`config.mk`:
```
export PLATFORM = ihp-sg13g2
export DESIGN_NAME = thread_scheduler
export DESIGN_NICKNAME = d
export VERILOG_FILES = /design/src/rtl/thread_scheduler_pkg.sv /design/src/rtl/rr_picker.sv /design/src/rtl/thread_scheduler.sv
export SDC_FILE = /design/constraint.sdc
export NUM_CORES = 1
export LEC_CHECK = 0
export BUFFER_PORTS_ARGS = -buffer_cell sg13g2_buf_2
export CORE_MARGIN = 20
export CORE_UTILIZATION = 56
export DETAILED_ROUTE_END_ITERATION = 16
export PLACE_DENSITY = 0.78
export SLEW_MARGIN = 20
export SYNTH_ARGS = -nofsm -noshare
export SYNTH_HDL_FRONTEND = slang
export SYNTH_SLANG_ARGS = --single-unit
```
`constraint.sdc`:
```
create_clock -name clk -period 1.8 [get_ports clk]
set_input_delay 0.09 -clock clk [delete_from_list [all_inputs] [get_ports clk]]
set_output_delay 0.09 -clock clk [all_outputs]
set_load 0.05 [all_outputs]
```
`src/rtl/thread_scheduler_pkg.sv`:
```
// Shared definitions for the thread scheduler: FSM encodings and the
// per-thread PC base-address helper.
package thread_scheduler_pkg;

  typedef enum logic [1:0] {
    S_IDLE = 2'd0,
    S_RUN  = 2'd1,
    S_DONE = 2'd2
  } sched_state_e;

  // Each thread owns an equal slice of instruction memory; its PC starts at the slice base.
  function automatic logic [31:0] pc_base(input int tid, input int addr_w, input int tid_bits);
    logic [31:0] t;
    t = 32'(tid);
    return t << (addr_w - tid_bits);
  endfunction

endpackage

```
`src/rtl/rr_picker.sv`:
```
// Combinational round-robin picker: grants the first requester after last_i,
// scanning upward and wrapping. Shared with the memory arbiter.
module rr_picker #(
  parameter int W = 2,
  parameter int N = 4
) (
  input  logic [N-1:0] req_i,
  input  logic [W-1:0] last_i,
  output logic [W-1:0] grant_o,
  output logic         valid_o
);

  logic [W-1:0] idx_s;

  // Scan from the farthest offset down so the nearest requester after last_i wins.
  always_comb begin
    grant_o = '0;
    valid_o = 1'b0;
    idx_s   = '0;
    for (int k = N; k >= 1; k--) begin
      idx_s = last_i + W'(k);
      if (req_i[idx_s]) begin
        grant_o = idx_s;
        valid_o = 1'b1;
      end else begin
        valid_o = valid_o;
      end
    end
  end

endmodule

```
`src/rtl/thread_scheduler.sv`:
```
// Fine-grained round-robin scheduler for the 4-thread core.
// Optional per-thread issue counters are enabled with SCHED_PERF_CNT_EN.
module thread_scheduler
  import thread_scheduler_pkg::*;
#(
  parameter int INST_ADDR_WIDTH = 9,
  parameter int THREAD_BITS     = 2,
  parameter int NUM_THREADS     = 4
) (
  input  logic                       clk,
  input  logic                       reset,
  input  logic                       start,
  input  logic                       stall,
  input  logic [NUM_THREADS-1:0]     thread_done,
  input  logic                       br_valid,
  input  logic [THREAD_BITS-1:0]     br_tid,
  input  logic [INST_ADDR_WIDTH-1:0] br_target,
`ifdef SCHED_PERF_CNT_EN
  input  logic [THREAD_BITS-1:0]     perf_sel,
  output logic [31:0]                perf_count,
`endif
  output logic                       issue_valid,
  output logic [THREAD_BITS-1:0]     thread_id,
  output logic [INST_ADDR_WIDTH-1:0] pc_out,
  output logic [NUM_THREADS-1:0]     active_mask,
  output logic                       all_done
);

  localparam int AW = INST_ADDR_WIDTH;
  localparam int TB = THREAD_BITS;
  localparam int NT = NUM_THREADS;

  sched_state_e  state_q, state_d;
  logic [AW-1:0] pc_q [NT];
  logic [AW-1:0] pc_d [NT];
  logic [NT-1:0] mask_q, mask_d;
  logic [TB-1:0] last_q, last_d;
  logic          iv_q, iv_d;
  logic [TB-1:0] tid_q, tid_d;
  logic [AW-1:0] pcout_q, pcout_d;
  logic          done_q, done_d;
  logic [TB-1:0] grant_s;
  logic          grant_valid_s;

  rr_picker #(.W(TB), .N(NT)) u_picker (
    .req_i   (mask_q),
    .last_i  (last_q),
    .grant_o (grant_s),
    .valid_o (grant_valid_s)
  );

  // Next-state logic: FSM, selection, PC update, halt mask and redirects.
  always_comb begin
    state_d = state_q;
    mask_d  = mask_q;
    last_d  = last_q;
    iv_d    = 1'b0;
    tid_d   = tid_q;
    pcout_d = pcout_q;
    done_d  = done_q;
    for (int i = 0; i < NT; i++) pc_d[i] = pc_q[i];

    case (state_q)
      S_IDLE, S_DONE: begin
        if (start) begin
          state_d = S_RUN;
          mask_d  = '1;
          done_d  = 1'b0;
          last_d  = TB'(NT - 1);
          for (int i = 0; i < NT; i++) pc_d[i] = AW'(pc_base(i, AW, TB));
        end else begin
          state_d = state_q;
        end
      end
      S_RUN: begin
        if (mask_q == '0) begin
          state_d = S_DONE;
          done_d  = 1'b1;
        end else if (!stall && grant_valid_s) begin
          iv_d             = 1'b1;
          tid_d            = grant_s;
          pcout_d          = pc_q[grant_s];
          pc_d[grant_s]    = pc_q[grant_s] + AW'(1);
          last_d           = grant_s;
        end else begin
          iv_d = 1'b0;
        end
        mask_d = mask_q & ~thread_done;
        // Redirect overrides the post-issue increment on the same thread.
        if (br_valid) begin
          pc_d[br_tid] = br_target;
        end else begin
          pc_d[br_tid] = pc_d[br_tid];
        end
      end
      default: begin
        state_d = S_IDLE;
      end
    endcase
  end

  // State and output registers.
  always_ff @(posedge clk or posedge reset) begin
    if (reset) begin
      state_q <= S_IDLE;
      mask_q  <= '0;
      last_q  <= TB'(NT - 1);
      iv_q    <= 1'b0;
      tid_q   <= '0;
      pcout_q <= '0;
      done_q  <= 1'b0;
      for (int i = 0; i < NT; i++) pc_q[i] <= '0;
    end else begin
      state_q <= state_d;
      mask_q  <= mask_d;
      last_q  <= last_d;
      iv_q    <= iv_d;
      tid_q   <= tid_d;
      pcout_q <= pcout_d;
      done_q  <= done_d;
      for (int i = 0; i < NT; i++) pc_q[i] <= pc_d[i];
    end
  end

  assign issue_valid = iv_q;
  assign thread_id   = tid_q;
  assign pc_out      = pcout_q;
  assign active_mask = mask_q;
  assign all_done    = done_q;

`ifdef SCHED_PERF_CNT_EN
  logic [31:0] cnt_q [NT];

  // Saturating per-thread issue counters, cleared on each launch.
  always_ff @(posedge clk or posedge reset) begin
    if (reset) begin
      for (int i = 0; i < NT; i++) cnt_q[i] <= 32'd0;
    end else if (start && (state_q != S_RUN)) begin
      for (int i = 0; i < NT; i++) cnt_q[i] <= 32'd0;
    end else if (iv_d && (cnt_q[tid_d] != 32'hFFFF_FFFF)) begin
      cnt_q[tid_d] <= cnt_q[tid_d] + 32'd1;
    end else begin
      cnt_q[tid_d] <= cnt_q[tid_d];
    end
  end

  assign perf_count = cnt_q[perf_sel];
`endif

endmodule

```
`ihp-sg13g2_excerpts/config.mk`:
```
# Some lines of ihp-sg13g2/config.mk
# A value set with ?= is a default, which the design's own settings replace.
export DONT_USE_CELLS += \
sg13g2_lgcp_1 \
sg13g2_sighold \
sg13g2_slgcp_1 \
sg13g2_dfrbp_2
export MIN_ROUTING_LAYER    ?= Metal2
export MAX_ROUTING_LAYER    ?= Metal5
```
`ihp-sg13g2_excerpts/tech.lef`:
```
# Some lines of ihp-sg13g2/lef/sg13g2_tech.lef
LAYER Metal2
  TYPE ROUTING ;
  DIRECTION VERTICAL ;
  PITCH 0.48 ;
  WIDTH 0.20 ;
END Metal2
LAYER Metal3
  TYPE ROUTING ;
  DIRECTION HORIZONTAL ;
  PITCH 0.42 ;
  WIDTH 0.20 ;
END Metal3
LAYER Metal4
  TYPE ROUTING ;
  DIRECTION VERTICAL ;
  PITCH 0.48 ;
  WIDTH 0.20 ;
END Metal4
LAYER Metal5
  TYPE ROUTING ;
  DIRECTION HORIZONTAL ;
  PITCH 0.42 ;
  WIDTH 0.20 ;
END Metal5
# Some lines of ihp-sg13g2/lef/sg13g2_stdcell.lef
SITE CoreSite
  CLASS CORE ;
  SIZE 0.48 BY 3.78 ;
END CoreSite
```
`ihp-sg13g2_excerpts/setRC.tcl`:
```
# Some lines of ihp-sg13g2/setRC.tcl
# kohm/um and pF/um, for estimates until the routed wires are extracted.
set_layer_rc -layer Metal2 -resistance 2.53519E-03 -capacitance 1.69121E-04
set_layer_rc -layer Metal3 -resistance 1.54329E-03 -capacitance 1.82832E-04
set_layer_rc -layer Metal4 -resistance 6.31424E-04 -capacitance 1.66454E-04
set_layer_rc -layer Metal5 -resistance 6.84051E-04 -capacitance 8.57431E-05
set_wire_rc -signal -resistance 2.07259E-03 -capacitance 1.73072E-04
set_wire_rc -clock -resistance 2.48603E-03 -capacitance 1.44812E-04
```
`ihp-sg13g2_excerpts/cells.lib`:
```
/* Parts of the Liberty data used for synthesis and timing (excerpt, values as in the source).
   Cells: for some kinds of gate, the type with the most instances after synthesis (run 1). It also
   covers part of the worst setup path after synthesis (run 1). Delay tables are given for some arcs
   of that path, cut to the rows and columns near its slews and loads. The other tables are samples,
   cut to their first index points. Other cells, attributes and tables are omitted. */
/* ihp-sg13g2/lib/sg13g2_stdcell_typ_1p20V_25C.lib */
library (sg13g2_stdcell_typ_1p20V_25C) {
  delay_model : table_lookup;
  capacitive_load_unit (1,pf);
  leakage_power_unit : "1pW";
  time_unit : "1ns";
  voltage_unit : "1V";
  input_threshold_pct_fall : 50;
  input_threshold_pct_rise : 50;
  nom_temperature : 25;
  nom_voltage : 1.2;
  output_threshold_pct_fall : 50;
  output_threshold_pct_rise : 50;
  slew_lower_threshold_pct_fall : 20;
  slew_lower_threshold_pct_rise : 20;
  slew_upper_threshold_pct_fall : 80;
  slew_upper_threshold_pct_rise : 80;
  operating_conditions (sg13g2_stdcell_typ_1p20V_25C) {
    process : 1;
    temperature : 25;
    voltage : 1.2;
  }
  lu_table_template (TIMING_DELAY_7x7ds1) {
    variable_1 : input_net_transition;
    variable_2 : total_output_net_capacitance;
  }
  power_lut_template (passive_POWER_7x1ds1) {
    variable_1 : input_transition_time;
  }
  cell (sg13g2_a22oi_1) {
    area : 10.8486;
    cell_leakage_power : 138.865;
    pin (Y) {
      direction : "output";
      function : "!((A1*A2)+(B1*B2))";
    }
    pin (A1) {
      direction : "input";
      capacitance : 0.00310361;
    }
    pin (A2) {
      direction : "input";
      capacitance : 0.00309569;
    }
    pin (B1) {
      direction : "input";
      capacitance : 0.00303787;
    }
    pin (B2) {
      direction : "input";
      capacitance : 0.00301539;
    }
  }
  cell (sg13g2_and2_1) {
    area : 9.072;
    pin (X) {
      direction : "output";
      function : "(A*B)";
      timing () {
        related_pin : "B";
        timing_sense : positive_unate;
        timing_type : combinational;
        cell_fall (TIMING_DELAY_7x7ds1) {
          index_1 ("0.0186, 0.0966");
          index_2 ("0.001, 0.0234, 0.039");
          values ( \
            "0.0614448, 0.117965, 0.153018", \
            "0.0973659, 0.155017, 0.190214" \
          );
        }
      }
    }
    pin (A) {
      direction : "input";
      capacitance : 0.00254256;
    }
    pin (B) {
      direction : "input";
      capacitance : 0.00253612;
    }
  }
  cell (sg13g2_buf_2) {
    area : 9.072;
    pin (X) {
      direction : "output";
      function : "A";
      timing () {
        related_pin : "A";
        timing_sense : positive_unate;
        timing_type : combinational;
        cell_fall (TIMING_DELAY_7x7ds1) {
          index_1 ("0.0186, 0.0966, 0.174");
          index_2 ("0.001, 0.0468");
          values ( \
            "0.0610477, 0.122568", \
            "0.0973287, 0.160149", \
            "0.121182, 0.185907" \
          );
        }
      }
    }
    pin (A) {
      direction : "input";
      capacitance : 0.00261926;
    }
  }
  cell (sg13g2_dfrbpq_1) {
    area : 48.9888;
    cell_leakage_power : 510.516;
    pin (Q) {
      direction : "output";
      function : "IQ";
    }
    pin (CLK) {
      direction : "input";
      capacitance : 0.00276968;
      internal_power () {
        rise_power (passive_POWER_7x1ds1) {
          index_1 ("0.0186, 0.0966, 0.174");
          values ( \
            "0.0110468, 0.0106605, 0.0106869" \
          );
        }
      }
    }
    pin (D) {
      direction : "input";
      capacitance : 0.00141962;
    }
    pin (RESET_B) {
      direction : "input";
      capacitance : 0.00508666;
    }
    ff (IQ,IQN) {
      clear : "RESET_B'";
      clocked_on : "CLK";
      next_state : "D";
    }
  }
  cell (sg13g2_inv_1) {
    area : 5.4432;
    cell_leakage_power : 63.0032;
    pin (Y) {
      direction : "output";
      function : "!(A)";
    }
    pin (A) {
      direction : "input";
      capacitance : 0.00286745;
    }
  }
  cell (sg13g2_nand2_1) {
    area : 7.2576;
    cell_leakage_power : 81.2456;
    pin (Y) {
      direction : "output";
      function : "!(A*B)";
    }
    pin (A) {
      direction : "input";
      capacitance : 0.00288593;
    }
    pin (B) {
      direction : "input";
      capacitance : 0.00297812;
    }
  }
  cell (sg13g2_nand4_1) {
    area : 10.8864;
    pin (Y) {
      direction : "output";
      function : "!(A*B*C*D)";
      timing () {
        related_pin : "B";
        timing_sense : negative_unate;
        timing_type : combinational;
        cell_fall (TIMING_DELAY_7x7ds1) {
          index_1 ("0.0186, 0.0966, 0.174");
          index_2 ("0.001, 0.0234");
          values ( \
            "0.0712232, 0.249198", \
            "0.0971045, 0.281225", \
            "0.115536, 0.311595" \
          );
        }
      }
    }
    pin (A) {
      direction : "input";
      capacitance : 0.00287103;
    }
    pin (B) {
      direction : "input";
      capacitance : 0.00301034;
    }
    pin (C) {
      direction : "input";
      capacitance : 0.00302907;
    }
    pin (D) {
      direction : "input";
      capacitance : 0.00299934;
    }
  }
  cell (sg13g2_nor3_2) {
    area : 16.3296;
    pin (Y) {
      direction : "output";
      function : "!(A+B+C)";
      timing () {
        related_pin : "A";
        timing_sense : negative_unate;
        timing_type : combinational;
        cell_rise (TIMING_DELAY_7x7ds1) {
          index_1 ("0.0186, 0.0966, 0.174");
          index_2 ("0.001, 0.0468");
          values ( \
            "0.0698204, 0.274513", \
            "0.0948904, 0.301871", \
            "0.109775, 0.323608" \
          );
        }
      }
    }
    pin (A) {
      direction : "input";
      capacitance : 0.00575969;
    }
    pin (B) {
      direction : "input";
      capacitance : 0.0057518;
    }
    pin (C) {
      direction : "input";
      capacitance : 0.00557185;
    }
  }
  cell (sg13g2_o21ai_1) {
    area : 9.072;
    cell_leakage_power : 126.64;
    pin (Y) {
      direction : "output";
      function : "!((A1+A2)*B1)";
    }
    pin (A1) {
      direction : "input";
      capacitance : 0.00337155;
    }
    pin (A2) {
      direction : "input";
      capacitance : 0.0033406;
    }
    pin (B1) {
      direction : "input";
      capacitance : 0.00320963;
    }
  }
  cell (sg13g2_xnor2_1) {
    area : 14.5152;
    pin (Y) {
      direction : "output";
      function : "!(A^B)";
      timing () {
        related_pin : "A";
        timing_sense : non_unate;
        timing_type : combinational;
        cell_fall (TIMING_DELAY_7x7ds1) {
          index_1 ("0.0186, 0.0966, 0.174");
          index_2 ("0.001, 0.0234");
          values ( \
            "0.0484446, 0.143705", \
            "0.0771565, 0.180533", \
            "0.0959418, 0.212407" \
          );
        }
      }
    }
    pin (A) {
      direction : "input";
      capacitance : 0.00562179;
    }
    pin (B) {
      direction : "input";
      capacitance : 0.00508831;
    }
  }
}
```
After elaboration in Yosys (flattened, before gate mapping)
Cells that the tools add are included.
- input port bits: 20
- output and inout port bits: 17
- logic and storage cells: 97
- register bits: 57
- eq/ne operators: 6
- bitwise operators: 5
- $lt $le $gt $ge: 8
- reductions and logical operators: 13
- add/subtract/negate cells: 4
- mux-type cells: 50
- operators with widths (operator ; number):
    36-bit 2-to-1 mux ; 5
    36-bit bitwise mux ; 3
    36-bit one-hot mux with 2 select lines ; 1
    9-bit 2-to-1 mux ; 6
    9-bit binary-select mux with 2-bit select ; 2
    9-bit demux with 2-bit select ; 2
    2-bit 2-to-1 mux ; 9
    1-bit 2-to-1 mux ; 13
    2-bit by 3-bit less-than comparator with 1-bit output (second input constant) ; 4
    9-bit by 1-bit adder with 9-bit output (second input constant) ; 1
    1-bit binary-select mux with 2-bit select ; 4
    2-bit inequality test (second input constant) ; 4
    2-bit one-hot mux with 2 select lines ; 2
    4-bit one-hot mux with 2 select lines ; 1
    3-bit >= comparator (second input constant) ; 2
    3-bit by 1-bit less-than comparator with 1-bit output (second input constant) ; 2
    2-bit NOT with 3-bit output ; 2
    3-bit AND reduction ; 2
    2-bit adder (second input constant) ; 2
    4-bit AND ; 1
    4-bit zero test ; 1
    4-bit 2-to-1 mux ; 1
    4-bit NOT ; 1
    2-bit AND reduction ; 2
    11 further kinds ; 13

Longest topological paths before layout
Gate-level depths: netlist (run 1).
- depth after elaboration: 21
- depth in mapped cells: 12
- mapped depth without buffers: 8

Hierarchy
From an unflattened synthesis (run 1), not the netlist that was laid out.
- cells, all modules: 359
- area total of the unflattened synthesis: 5972.2 um^2
- by module, submodules not included (module ; area each (um^2) ; instances ; seq. area each (um^2) ; cells an instance):
    thread_scheduler ; 5830.8 ; 1 ; 2792.4 ; 344
    rr_picker ; 141.5 ; 1 ; 0.0 ; 15

Worst setup path after synthesis (run 1)
Ideal clock, no wire load.
- path kind: register to register
- from: register mask_q[1], in the netlist active_mask[1]
- to: register pc_q[25] (netlist name)
- slack: 14 ps
- arrival time: 1647 ps
- stages on the path, launching flop included: 11
- clock period less this slack: 1786 ps
- data required time: 1661 ps
- buffers on the path: 2
- library setup time: 139 ps
- path through: dfrbpq_1 -> or2_1 -> nand3_1 -> and2_1 -> buf_2 -> mux4_1 -> nand4_1 -> buf_4 -> nor3_2 -> xnor2_1 -> a221oi_1
- word-level cells in the longest chain between the ends: 21
- elaborated cells on any way between the ends: 39
- those cells by class: add/sub: 1; order compare: 2; mux: 32; bitwise: 1; reduce/logical: 3
- RTL lines (what ; RTL line ; RTL):
    start, declared ; thread_scheduler.sv:36 ; logic [NT-1:0] mask_q, mask_d;
    start signal, assigned ; thread_scheduler.sv:115 ; mask_q <= mask_d;
    1-bit binary-select mux with 2-bit select ; rr_picker.sv:22 ; if (req_i[idx_s]) begin
    1-bit 2-to-1 mux (implied by the code) ; rr_picker.sv:22 ;
    2-bit 2-to-1 mux (4 in a row) ; rr_picker.sv:22 ;
    2-bit NOT with 3-bit output (implied by the code) ; thread_scheduler.sv:83 ; pc_d[grant_s] = pc_q[grant_s] + AW'(1);
    9-bit binary-select mux with 2-bit select, or another cell as far along ; thread_scheduler.sv:83 ;
    9-bit 2-to-1 mux (implied by the code) or 1-bit logical AND (tied branches) ; thread_scheduler.sv:83 ;
    9-bit 2-to-1 mux (implied by the code) ; thread_scheduler.sv:83 ;
    9-bit by 1-bit adder with 9-bit output or 9-bit demux with 2-bit select (tied branches) ; thread_scheduler.sv:83 ;
    36-bit bitwise mux ; thread_scheduler.sv:83 ;
    36-bit 2-to-1 mux ; thread_scheduler.sv:79 ; end else if (!stall && grant_valid_s) begin
    36-bit 2-to-1 mux (*) ; thread_scheduler.sv:76 ; if (mask_q == '0) begin
    36-bit 2-to-1 mux (*) ; thread_scheduler.sv:63 ; case (state_q)
    9-bit binary-select mux with 2-bit select ; thread_scheduler.sv:93 ; pc_d[br_tid] = pc_d[br_tid];
    9-bit 2-to-1 mux (implied by the code) (2 in a row) ; thread_scheduler.sv:93 ;
    36-bit bitwise mux ; thread_scheduler.sv:93 ;
    36-bit 2-to-1 mux (*) ; thread_scheduler.sv:90 ; if (br_valid) begin
    36-bit one-hot mux with 2 select lines (*) ; thread_scheduler.sv:63 ;
    end, declared ; thread_scheduler.sv:34 ; logic [AW-1:0] pc_q [NT];
Every way passes the cells marked *; elsewhere a longest branch is shown, timed or not. The select of a mux whose other input is x is not followed.
A chain may end at the register's enable or synchronous reset.

Final worst setup path (run 1)
- from: register mask_q[1], in the netlist active_mask[1]
- to: register pc_q[23] (netlist name)
The elaborated chain is that of the path after synthesis.

The excerpt's cells in the synthesized netlist (run 1)
- cells by type (cell ; number ; total area (um^2)):
    o21ai_1 ; 71 ; 644.1
    dfrbpq_1 ; 57 ; 2792.4
    a22oi_1 ; 34 ; 368.9
    nand2_1 ; 25 ; 181.4
    inv_1 ; 21 ; 114.3
    and2_1 ; 15 ; 136.1
    xnor2_1 ; 5 ; 72.6
    nand4_1 ; 3 ; 32.7
    buf_2 ; 3 ; 27.2
    nor3_2 ; 2 ; 32.7
    types not in the excerpt (19) ; 127 ; 1553.1
    total ; 363 ; 5955.4

Cell delays on the worst setup path before layout (run 1)
Ideal clock, no wire load.
- path kind: register to register
- launch clock arrival: 0.0000 ns
- arc by arc (cell ; arc ; edges ; input transition (ns) ; fanout ; output load (pF) ; arc delay (ns) ; output arrival (ns)):
    dfrbpq_1 ; CLK -> Q ; rise -> rise ; 0.0000 ; 9 ; 0.0844 ; 0.3821 ; 0.3821
    or2_1 ; A -> X ; rise -> rise ; 0.3478 ; 1 ; 0.0031 ; 0.1615 ; 0.5435
    nand3_1 ; C -> Y ; rise -> fall ; 0.0351 ; 2 ; 0.0053 ; 0.0891 ; 0.6326
    and2_1 ; B -> X ; fall -> fall ; 0.0742 ; 1 ; 0.0026 ; 0.0911 ; 0.7237
    buf_2 ; A -> X ; fall -> fall ; 0.0214 ; 3 ; 0.0200 ; 0.0880 ; 0.8116
    mux4_1 ; S0 -> X ; fall -> rise ; 0.0434 ; 5 ; 0.0174 ; 0.2469 ; 1.0586
    nand4_1 ; B -> Y ; rise -> fall ; 0.0903 ; 1 ; 0.0036 ; 0.1159 ; 1.1744
    buf_4 ; A -> X ; fall -> fall ; 0.0871 ; 7 ; 0.0285 ; 0.1146 ; 1.2890
    nor3_2 ; A -> Y ; fall -> rise ; 0.0383 ; 1 ; 0.0056 ; 0.0970 ; 1.3861
    xnor2_1 ; A -> Y ; rise -> fall ; 0.0769 ; 4 ; 0.0125 ; 0.1218 ; 1.5079
    a221oi_1 ; B2 -> Y ; fall -> rise ; 0.0948 ; 1 ; 0.0014 ; 0.1393 ; 1.6472
- arrival time: 1.6472 ns
- data required time: 1.6611 ns
- slack: 0.0140 ns

==> results of run 1 <==
==> worst max path at each step <==
stage                               from       end  slack (ns)  cells past startpoint
final                     active_mask[1]  pc_q[23]        0.08                     11
after global routing      active_mask[0]  pc_q[34]      -0.009                     12
after CTS                 active_mask[1]  pc_q[32]        0.03                     10
after detailed placement  active_mask[1]  pc_q[32]       -0.01                     10
after global placement    active_mask[1]   pc_q[7]        0.08                     10
after floorplan           active_mask[1]  pc_q[25]        0.01                     10
==> report_power, final <==
group,total (mW),switching (mW),internal [mW]
Clock,1.07,0.389,0.681
Sequential,2.66,0.224,2.44
Combinational,3.10,1.79,1.31
==> worst max-delay path, stage by stage (launching register included) <==
cell,delay [ns]
sg13g2_dfrbpq_2,0.23
sg13g2_and2_1,0.09
sg13g2_a22oi_1,0.11
sg13g2_and2_2,0.18
sg13g2_buf_2,0.12
sg13g2_buf_2,0.13
sg13g2_mux4_1,0.15
sg13g2_buf_1,0.13
sg13g2_nor2b_1,0.15
sg13g2_xnor2_1,0.10
sg13g2_buf_2,0.10
sg13g2_o21ai_1,0.10
==> flip-flops by register name (all words and copies together) (netlist names) <==
register	flops
pc_q	36
pc_out	9
active_mask	4
last_q	2
state_q	2
thread_id	2
all_done	1
issue_valid	1
==> cells in the final DEF, fill, tap and decap left out, types with 6 or more instances in the layout <==
| cell | netlist | final |
|---|---|---|
| sg13g2_o21ai_1 | 71 | 71 |
| sg13g2_buf_1 | 13 | 58 |
| sg13g2_dfrbpq_1 | 57 | 55 |
| sg13g2_buf_2 | 3 | 39 |
| sg13g2_a22oi_1 | 34 | 34 |
| sg13g2_inv_1 | 21 | 28 |
| sg13g2_nand2_1 | 25 | 25 |
| sg13g2_buf_8 | 2 | 19 |
| sg13g2_nor2_1 | 17 | 17 |
| sg13g2_a21oi_1 | 16 | 16 |
| sg13g2_and2_1 | 15 | 14 |
| sg13g2_nand2b_1 | 9 | 9 |
| sg13g2_mux4_1 | 9 | 9 |
| sg13g2_or2_1 | 8 | 8 |
| sg13g2_nor3_1 | 8 | 8 |
| sg13g2_a221oi_1 | 7 | 7 |
| sg13g2_nor2b_1 | 7 | 7 |
| sg13g2_mux2_1 | 7 | 7 |
| sg13g2_nand3_1 | 6 | 6 |
==> logic make-up after synthesis <==
family                    count (synthesis)
xor gates and xnor gates                  8
muxes                                    16
and+or+nand+nor                         109
buffers and inverters                    43
DFF                                      57
AOI/OAI and AO/OA                       130
==> stage by stage <==
stage          setup TNS, ns  instance area, sq um  total power [mW]  cells  utilization [%]
3_5_place_dp         -0.0400                  6520              5.58    433             64.6
6_report                   0                  7070              6.84    469             70.1
4_1_cts                    0                  6970              6.66    458             69.0
2_1_floorplan              0                  5960              4.81    363                -
3_3_place_gp               0                  6520              5.53    433             64.6
5_1_grt              -0.0316                  7070              7.14    469             70.1
==> cell type report <==
| cell class | count | area, sq um | area share, % |
|---|---|---|---|
| clock buffer | 17 | 392 | 5.54 |
| inverter | 23 | 136 | 1.92 |
| sequential | 57 | 2800 | 39.5 |
| timing repair buffer | 102 | 878 | 12.4 |
| multi-input combinational | 263 | 2830 | 40.0 |
| clock inverter | 7 | 38.1 | 0.539 |
==> what timing repair did <==
item                                    in CTS  in global routing
setup buffers                                0                 10
pin swaps                                    1                  4
endpoints found under the setup margin       6                 21
cloned                                       0                  0
hold endpoints to repair                     1                  1
hold buffers                                 1                  1
resized for setup                            1                  5
==> layer usage <==
layer	routed length (microns)	share of wire [%]	vias up	global-route usage, %
Metal1	-	-	1571	-
Metal2	6000	45	1496	21.5
Metal3	6270	47	214	15.7
Metal4	1010	7.6	8	0.208
Metal5	44	0.33	-	0
==> results.txt, run 1 <==
----------------------------------------------------
[Power]
  Total power per unit cell area ... 966 nW/um^2
  Static leakage power ... 237 nW
  Maximum vdd drop ... 8680 uV

[Global routing]
  Initial antenna violation count ... 0
  Total congestion overflow ... 0
  Via count of the first global-routing pass ... 3,155
  Total GRT Usage ... 9.18%
  Pin count of the biggest net entering global routing ... 17
  Global-route wire length before repair ... 20.3 mm

[Detailed routing]
  Drt drc ... 0
  Number of vias per cell ... 7.01
  Routed wire length ... 13.3 mm
  Count of routing violations after the opening detailed-route iteration ... 289
  Post-route ant nets ... 0
  Routed vias ... 3,289
  Average routed wire per standard cell ... 28.4 microns
  1st-pass router iterations ... 4

[Clock network]
  Deepest clock path buffer count ... 2
  Register clock-pin slew on the reported worst setup and hold paths ... 0.03 ns
  Count of H-tree levels built during CTS ... 4
  Number of buffers created by CTS ... 17
  CTS root buf ... sg13g2_buf_4
  TritonCTS clock tree ... built
  Clock network latency to the later pin of the worst-skew pair ... 0.34 ns
  Clock Sink Count ... 57

[Placed design]
  Worst slack at placement ... -0.0146 ns
  Global placement routability congestion ... 0.496
  Post-DP HPWL ... 10.1 mm
  # port buffers ... 36

[Synth]
  Synth area leaders ... sg13g2_dfrbpq_1 47%, sg13g2_o21ai_1 11%, sg13g2_a22oi_1 6.2%, sg13g2_mux4_1 5.8%, sg13g2_nand2_1 3.0%
  Top_reg_cell synth ... sg13g2_dfrbpq_1
  Post-synth cell types ... 29
  Post-synthesis compound-gate area fraction ... 21.6%
  Part of the Yosys area used for sequential elements ... 46.9%
  Xor/xnor share of the synthesized area ... 1.95%
  Post-Syn Nets ... 383
  Mapped Avg Cell Area ... 16.4 sq um
  Post-synthesis cell area ... 5960 sq um
  Cell taking the most area after synthesis ... sg13g2_dfrbpq_1
  Post-synthesis simple-gate area fraction ... 16.1%
  Most numerous cell types in the synthesized netlist ... 71 x sg13g2_o21ai_1, 57 x sg13g2_dfrbpq_1, 34 x sg13g2_a22oi_1
  Main combinational cell family by area after synthesis ... compound AO/OA/AOI/OAI gates
  Gate Count Post-Synth ... 363
  Ys Warns ... 1
  Area share of the largest cell type after synthesis ... 46.9%
  Number of flip-flops and latches in the synthesized netlist ... 57
  Cell with the most instances after synthesis ... sg13g2_o21ai_1
  Multiplexer share of the synthesized area ... 7.89%

[Min path]
  Min-Delay Startpoint ... thread_done[3]
  Worst min-delay path category ... input pin to flop
  Cell depth of the worst min-delay path ... 4
  Worst hold endpoint ... active_mask[3]

[Critical path]
  Number of cells traversed by the worst register-to-register path ... 11
  Arrival time worst endpoint ... 1.93 ns
  Endpoint of the lowest-slack register-to-register path ... pc_q[23]
  Nature of the critical path endpoint ... flop
  Critical path data required time ... 2.01 ns
  Classification of the worst setup path ... flop to flop
  Critical R2R Launch ... active_mask[1]
  Crit Path Max Fanout ... 8
  Critical path launch point type ... flop
  Worst reg-to-reg setup slack ... 0.08 ns

[STA]
  Worst rel slew slack ... 87.6%
  Hold slack final ... 0.0131 ns
  Final setup vio count ... 0
  Final clock skew ... 0.00726 ns
  Final period utilization ... 95.6%
  Final Hold Vio Count ... 0
  Shortest period the worst path allows ... 1.72 ns
  Final number of max-transition violations ... 0
  Least-Margin Pin Slew ... 0.312 ns
  Max Freq ... 0.581 GHz
  Number of max-fanout violations in the final report ... 1
  Worst Setup Slack, final ... 0.0801 ns

[Floorplanning]
  Die Outline Area ... 20,500 sq um
  Initial standard-cell utilization of the core ... 59.0%
  Die Width ... 143 microns
  Number of tap cells added at floorplan ... 0
  DIE HEIGHT ... 143 microns
  Area of the core ... 10,100 sq um
  # IOs ... 37
  Number of rows in the core area ... 26

[Finish]
  Final net count ... 484
  Fraction of layout cells with a size suffix above 1 ... 14.9%
  Number of antenna diodes ... 0
  Signed area change from the synthesized netlist to the final layout ... 18.7%
  Number of fillers in the final layout ... 471

[Outcome]
  Status ... complete, but fails checks
  Violations in the final reports ... fanout limit

[Job]
  Max Cap Violations ... 0

----------------------------------------------------
Power figures use the tool's default switching activity.
==> run 2: changes to the inputs <==
SYNTH_HIERARCHICAL = 1   (was unset)
==> run 2 against run 1 <==
The run ends with fanout limit, setup timing unresolved. Sequential share of layout area down 0.91 points. Maximum frequency down 5.2%. Utilization up 1.7 points. Synthesized cell count down 1.1%. Total power up 2.0%. Cell count up 2.6%. Final area up 2.4%. Die area up 0.20%. Count of clock-buffer cells in the layout up 8.
==> results.txt, run 2 <==
----------------------------------------------------
[Outcome]
  Status ... complete, but fails checks
  Violations in the final reports ... fanout limit, setup timing

[Critical path]
  Critical path data required time ... 1.99 ns (-0.02 ns)
  Nature of the critical path endpoint ... flop
  Slowest cell on the critical path ... sg13g2_mux4_1
  Classification of the worst setup path ... flop to flop
  Critical path launch point type ... flop
  Maximum single-stage delay on the critical path ... 0.23 ns (about the same)
  Arrival time worst endpoint ... 2.00 ns (+0.07 ns)
  Cells along the critical path ... inv_2 > mux2_1 > a22oi_1 > o21ai_1 > buf_8 > mux4_1 > and4_2 > nand4_1 > xor2_1 > a221oi_1
  Crit Path Max Fanout ... 7 (-1)

[STA]
  Final number of max-transition violations ... 0 (unchanged)
  Worst Setup Slack, final ... -0.0140 ns (-0.0940 ns)
  Final Hold Vio Count ... 0 (unchanged)
  Worst rel slew slack ... 84.9% (-2.7 points)
  Max Freq ... 0.551 GHz (-5.2%)
  Final period utilization ... 101% (+5.2 points)
  Unrepaired setup endpoints after global routing ... yes
  Final clock skew ... 0.00540 ns (-0.00186 ns)
  Final setup vio count ... 1 (+1)
  Shortest period the worst path allows ... 1.81 ns (+0.0940 ns)
  Least-Margin Pin Slew ... 0.380 ns (+0.0679 ns)
  Number of max-fanout violations in the final report ... 1 (unchanged)

[Floorplanning]
  Die Outline Area ... 20,500 sq um (+0.20%)
  DIE HEIGHT ... 143 microns (about the same)
  Initial standard-cell utilization of the core ... 59.2% (+0.16 points)
  # IOs ... 37 (unchanged)
  Area of the core ... 10,100 sq um (unchanged)
  Die Width ... 143 microns (about the same)
  Number of tap cells added at floorplan ... 0 (unchanged)
  Number of rows in the core area ... 26 (unchanged)

[Synth]
  Area share of the largest cell type after synthesis ... 46.8% (-0.13 points)
  Post-Syn Nets ... 379 (-1.0%)
  Cell taking the most area after synthesis ... sg13g2_dfrbpq_1
  Post-synthesis simple-gate area fraction ... 17.1% (+1.0 points)
  Main combinational cell family by area after synthesis ... compound AO/OA/AOI/OAI gates
  Cell with the most instances after synthesis ... sg13g2_o21ai_1
  Xor/xnor share of the synthesized area ... 1.46% (-0.49 points)
  Part of the Yosys area used for sequential elements ... 46.8% (-0.13 points)
  Gate Count Post-Synth ... 359 (-1.1%)
  Post-synthesis cell area ... 5970 sq um (+0.27%)
  Mapped Avg Cell Area ... 16.6 sq um (+1.4%)
  Post-synthesis compound-gate area fraction ... 19.9% (-1.6 points)
  Top_reg_cell synth ... sg13g2_dfrbpq_1
  Ys Warns ... 4 (+3)
  Multiplexer share of the synthesized area ... 8.81% (+0.92 points)
  Synth area leaders ... sg13g2_dfrbpq_1 47%, sg13g2_o21ai_1 10%, sg13g2_mux4_1 5.7%, sg13g2_a21oi_1 3.6%, sg13g2_a22oi_1 3.6%
  Most numerous cell types in the synthesized netlist ... 66 x sg13g2_o21ai_1, 57 x sg13g2_dfrbpq_1, 27 x sg13g2_nand2_1
  Number of flip-flops and latches in the synthesized netlist ... 57 (unchanged)
  Post-synth cell types ... 35 (+21%)

[Clock network]
  Deepest clock path buffer count ... 2 (unchanged)
  TritonCTS clock tree ... built
  Number of buffers created by CTS ... 17 (unchanged)
  Register clock-pin slew on the reported worst setup and hold paths ... 0.03 ns (about the same)
  Clock network latency to the later pin of the worst-skew pair ... 0.34 ns (about the same)
  Count of H-tree levels built during CTS ... 4 (unchanged)
  CTS root buf ... sg13g2_buf_4
  Clock Sink Count ... 57 (unchanged)

[Power]
  Switching power summed over all nets ... 2.49 mW (+3.7%)
  Maximum vdd drop ... 6950 uV (-20%)
  Clock share of power ... 16.2% (+0.5 points)
  Total power per unit cell area ... 963 nW/um^2 (-0.36%)
  Static leakage power ... 223 nW (-5.9%)
  Post-layout total power ... 6.97 mW (+2.0%)
  Sequential fraction of design power ... 37.7% (-1.3 points)
  Total internal power ... 4.48 mW (+1.2%)
  Sw Ratio ... 35.7% (+0.57 points)
  Part of the power in combinational logic ... 46.1% (+0.7 points)

[Detailed routing]
  Post-route ant nets ... 0 (unchanged)
  Routed wire length ... 13.7 mm (+3.0%)
  Count of routing violations after the opening detailed-route iteration ... 228 (-21%)
  Average routed wire per standard cell ... 28.5 microns (+0.45%)
  Drt drc ... 0 (unchanged)
  Routed vias ... 3,332 (+1.3%)
  Number of vias per cell ... 6.93 (-1.2%)
  1st-pass router iterations ... 5 (+1)

[Job]
  Max Cap Violations ... 0 (unchanged)

[Placed design]
  Placed Instance Area ... 6480 sq um (-0.53%)
  # port buffers ... 36 (unchanged)
  Global placement routability congestion ... 0.509 (+2.4%)
  Worst slack at placement ... -0.0171 ns (-0.00243 ns)
  Placed Cells incl. Taps ... 428 (-1.2%)
  Post-DP HPWL ... 10.2 mm (+0.82%)

[Global routing]
  Initial antenna violation count ... 0 (unchanged)
  Total congestion overflow ... 0 (unchanged)
  Total GRT Usage ... 9.27% (+0.089 points)
  Via count of the first global-routing pass ... 3,214 (+1.9%)
  Pin count of the biggest net entering global routing ... 17 (unchanged)
  Global-route wire length before repair ... 20.9 mm (+2.7%)

[Finish]
  Reg with most FFs ... pc_q
  Design area ... 7240 sq um (+2.4%)
  Flip-flop count of the largest register after layout ... 36 (unchanged)
  Count of placed standard cells in the final layout, fillers left out ... 481 (+2.6%)
  Commonest non-fill, non-tap cell in the layout ... sg13g2_o21ai_1
  Number of antenna diodes ... 0 (unchanged)
  Final core utilization ... 71.7% (+1.7 points)
  Signed area change from the synthesized netlist to the final layout ... 21.3%
  Final net count ... 488 (+0.83%)
  Highest-count cells in the layout ignoring fill and taps ... 66 x sg13g2_o21ai_1, 65 x sg13g2_buf_1, 54 x sg13g2_dfrbpq_1
  Fraction of layout cells with a size suffix above 1 ... 16.2% (+1.3 points)

[Min path]
  Worst min-delay path category ... input pin to flop

----------------------------------------------------
-- run 2: what timing repair did --
action                     4_1_cts  5_1_grt
setup buffers                    2       13
hold buffers                     6        0
pin swaps                        1        7
gates resized for setup          1        9
setup endpoints to repair        5       34
hold endpoints to repair         8        0
-- run 2: layout make-up --
| class | count | area, sq um |
|---|---|---|
| inverters | 25 | 138 |
| repair buffers | 108 | 940 |
| clock buffers | 25 | 450 |
| clock inverters | 7 | 38.1 |
| fillers | 476 | 2850 |
| multi-input cells | 259 | 2880 |
| flip-flops and latches | 57 | 2800 |
-- run 2: final timing paths --
check,startpoint,endpoint,slack [ns],cells after the start
worst max-delay path,last_q[1],pc_q[17],-0.01,10
worst min-delay path,br_target[5],pc_q[5],0.02,3
max in group asynchronous,reset,pc_q[27],1.17,4
worst max register to register,last_q[1],pc_q[17],-0.01,10
min in group asynchronous,reset,pc_q[31],0.06,2
worst min register to register,pc_out[4],pc_out[4],0.28,2
-- run 2: kinds of logic (layout without fill, tap and decap cells) --
group                     Yosys count  count (layout)
and+or+nand+nor                   113             113
buffers and inverters              43             165
xor gates and xnor gates            6               6
muxes                              19              19
AOI/OAI and AO/OA                 121             121
DFF                                57              57
-- run 2: stage by stage --
stage	hold slack (ns)	setup TNS, ns
after floorplan	0.197	0
after global placement	0.273	0
after detailed placement	0.278	-0.0171
after CTS	0.00389	0
after global routing	0.00801	-0.195
final	0.0186	-0.0140
-- run 2: per-layer routing --
layer | global-route usage [%] | vias to the layer above | wire [microns]
Metal1 | - | 1597 | -
Metal2 | 22.7 | 1534 | 6560
Metal4 | 0.761 | 12 | 1070
Metal5 | 0 | - | 77
Metal3 | 14.7 | 189 | 6010
-- run 2: power by group through the flow --
| stage | Clock (mW) | Combinational (mW) | Sequential [mW] |
|---|---|---|---|
| 2_1_floorplan | 0 | 1.99 | 2.83 |
| 3_3_place_gp | 0 | 2.88 | 2.63 |
| 3_5_place_dp | 0 | 2.95 | 2.64 |
| 4_1_cts | 1.14 | 3.00 | 2.62 |
| 5_1_grt | 1.20 | 3.41 | 2.67 |
| 6_report | 1.13 | 3.22 | 2.63 |
-- run 2: critical path, delay by kind of cell (launching register included) --
family | cells | cell delay [ns]
buffers and inverters | 2 | 0.17
muxes | 2 | 0.39
DFF | 1 | 0.18
and+or+nand+nor | 2 | 0.40
AOI/OAI and AO/OA | 3 | 0.34
xor gates and xnor gates | 1 | 0.18
==> run 3: changes to the inputs <==
CORE_UTILIZATION = 40   (was 56)
PLACE_DENSITY = unset   (was 0.78)
==> run 3 against run 2 <==
The flow finishes with violations (fanout limit). Clock skew rose by 0.0067 ns. Total power rose by 0.82%. Non-clock buffer count rose by 6. Sequential share of layout area fell by 0.46 points. Routed wire length rose by 5.0%. Maximum frequency rose by 2.1%. Largest power group unchanged. Utilization fell by 20 points. Via count fell by 1.1%. Worst setup slack improved by 0.036 ns. Register-to-register slack improved by 0.04 ns. Worst hold slack improved by 0.019 ns.
==> results.txt, run 3 (synthesis gave the netlist of run 2 again) <==
----------------------------------------------------
[Power]
  Static leakage power ... 475 nW (+110%)
  Sw Ratio ... 35.5% (-0.20 points)
  Part of the power in combinational logic ... 46.1% (about the same)
  Clock share of power ... 16.2% (about the same)
  Sequential fraction of design power ... 37.7% (about the same)
  Total internal power ... 4.53 mW (+1.1%)
  Maximum vdd drop ... 9090 uV (+31%)
  Switching power summed over all nets ... 2.50 mW (+0.26%)
  Total power per unit cell area ... 959 nW/um^2 (-0.46%)

[Critical path]
  Crit Path Max Fanout ... 8 (+1)
  Critical path launch point type ... flop
  Nature of the critical path endpoint ... flop
  Classification of the worst setup path ... flop to flop
  Arrival time worst endpoint ... 1.98 ns (-0.02 ns)
  Critical path data required time ... 2.00 ns (about the same)

[Global routing]
  Global-route wire length before repair ... 22.5 mm (+7.6%)
  Total congestion overflow ... 0 (unchanged)
  Pin count of the biggest net entering global routing ... 17 (unchanged)
  Via count of the first global-routing pass ... 3,323 (+3.4%)
  Total GRT Usage ... 7.66% (-1.6 points)
  Initial antenna violation count ... 0 (unchanged)

[Clock network]
  Number of buffers created by CTS ... 17 (unchanged)
  Register clock-pin slew on the reported worst setup and hold paths ... 0.03 ns (about the same)
  CTS root buf ... sg13g2_buf_4
  Clock Sink Count ... 57 (unchanged)
  Clock network latency to the later pin of the worst-skew pair ... 0.34 ns (about the same)
  TritonCTS clock tree ... built
  Deepest clock path buffer count ... 2 (unchanged)
  Count of H-tree levels built during CTS ... 4 (unchanged)

[Finish]
  Multi-input logic area ... 2880 sq um (about the same)
  Number of antenna diodes ... 0 (unchanged)
  Flip-flop count of the largest register after layout ... 36 (unchanged)
  Final core utilization ... 51.3% (-20 points)
  Footprint of the flip-flops and latches ... 2800 sq um (about the same)
  Signed area change from the synthesized netlist to the final layout ... 22.8%
  Number of fillers in the final layout ... 830 (+74%)
  Reg with most FFs ... pc_q
  Commonest non-fill, non-tap cell in the layout ... sg13g2_buf_1
  Fraction of layout cells with a size suffix above 1 ... 16.8% (+0.62 points)
  Highest-count cells in the layout ignoring fill and taps ... 67 x sg13g2_buf_1, 66 x sg13g2_o21ai_1, 53 x sg13g2_dfrbpq_1
  Final net count ... 494 (+1.2%)

[Detailed routing]
  Routed vias ... 3,297 (-1.1%)
  1st-pass router iterations ... 4 (-1)
  Routed wire length ... 14.4 mm (+5.0%)
  Average routed wire per standard cell ... 29.6 microns (+3.7%)
  Number of vias per cell ... 6.77 (-2.3%)
  Post-route ant nets ... 0 (unchanged)
  Drt drc ... 0 (unchanged)
  Count of routing violations after the opening detailed-route iteration ... 271 (+19%)

[STA]
  Least-Margin Pin Slew ... 0.353 ns (-0.0265 ns)
  Worst rel slew slack ... 85.9% (+1.1 points)
  Unrepaired setup endpoints after global routing ... yes
  Final Hold Vio Count ... 0 (unchanged)
  Shortest period the worst path allows ... 1.78 ns (-0.0364 ns)
  Final period utilization ... 98.8% (-2.0 points)
  Max Freq ... 0.563 GHz (+2.1%)
  Number of max-fanout violations in the final report ... 1 (unchanged)
  Final clock skew ... 0.0121 ns (+0.00667 ns)
  Final setup vio count ... 0 (-1)
  Final number of max-transition violations ... 0 (unchanged)
  Worst Setup Slack, final ... 0.0225 ns (+0.0364 ns)

[Floorplanning]
  Initial standard-cell utilization of the core ... 41.8% (-17 points)
  Area of the core ... 14,300 sq um (+42%)
  Number of rows in the core area ... 31 (+19%)
  DIE HEIGHT ... 162 microns (+13%)
  Number of tap cells added at floorplan ... 0 (unchanged)
  # IOs ... 37 (unchanged)
  Die Width ... 162 microns (+13%)
  Die Outline Area ... 26,300 sq um (+28%)

[Min path]
  Worst min-delay path category ... input pin to flop

[Placed design]
  Global placement routability congestion ... 0.492 (-3.2%)
  # port buffers ... 36 (unchanged)
  Post-DP HPWL ... 10.4 mm (+2.8%)
  Worst slack at placement ... -0.00361 ns (+0.0135 ns)

[Job]
  Max Cap Violations ... 0 (unchanged)

[Outcome]
  Violations in the final reports ... fanout limit
  Status ... complete, but fails checks

----------------------------------------------------
## run 3: path summary, 6_finish.rpt
path / start / end / slack [ns] / cells past startpoint
max in group asynchronous: reset / pc_q[7] / 1.21 / 4
min reg2reg: pc_out[5] / pc_out[5] / 0.28 / 2
max: last_q[1] / pc_q[16] / 0.02 / 11
min: br_target[5] / pc_q[5] / 0.04 / 3
max reg2reg: last_q[1] / pc_q[16] / 0.02 / 11
min in group asynchronous: reset / pc_q[0] / 0.15 / 2
## run 3: final cells by class
type                            instances  share of cell area (%)
Clock buffer                           25                    6.13
Clock inverter                          7                   0.519
Inverter                               25                    1.95
Multi-Input combinational cell        259                    39.2
Sequential cell                        57                    38.2
Timing Repair Buffer                  114                    14.0
## run 3: routing by layer
| metal | share of wire (%) | routed length [microns] | global-route usage [%] |
|---|---|---|---|
| Metal5 | 0.27 | 39 | 0 |
| Metal4 | 5.7 | 827 | 0.558 |
| Metal3 | 43 | 6150 | 11.6 |
| Metal2 | 51 | 7390 | 19.5 |
## run 3: metrics by stage
step	cells	power [mW]	area, sq um	hold WS (ns)	setup TNS [ns]
floorplan	359	4.82	5980	0.197	0
global route	487	7.40	7340	0.0281	-0.366
global placement	429	5.60	6510	0.271	0
CTS	476	6.89	7180	0.00431	0
detailed placement	429	5.64	6510	0.276	-0.00361
finish	487	7.03	7340	0.0372	0
## run 3: critical path: stages, from the launching register on
cell	delay [ns]
sg13g2_dfrbpq_2	0.19
sg13g2_inv_4	0.04
sg13g2_mux2_1	0.15
sg13g2_a22oi_1	0.08
sg13g2_o21ai_1	0.09
sg13g2_buf_8	0.11
sg13g2_mux4_1	0.24
sg13g2_and4_2	0.24
sg13g2_nand3_1	0.12
sg13g2_xor2_1	0.16
sg13g2_buf_1	0.11
sg13g2_o21ai_1	0.11
## run 3: repair_timing
item,4_1_cts,5_1_grt
gates resized for setup,0,14
setup buffers,7,10
pin swaps,4,8
hold buffers,8,1
setup endpoints to repair,4,28
endpoints found under the hold margin,8,1
cloned,0,0
## run 3: power by group through the flow
stage          sequential (mW)  combinational (mW)  clock [mW]
6_report                  2.65                3.24        1.14
5_1_grt                   2.69                3.49        1.21
4_1_cts                   2.65                3.09        1.16
3_5_place_dp              2.66                2.98           0
3_3_place_gp              2.65                2.96           0
2_1_floorplan             2.83                1.99           0
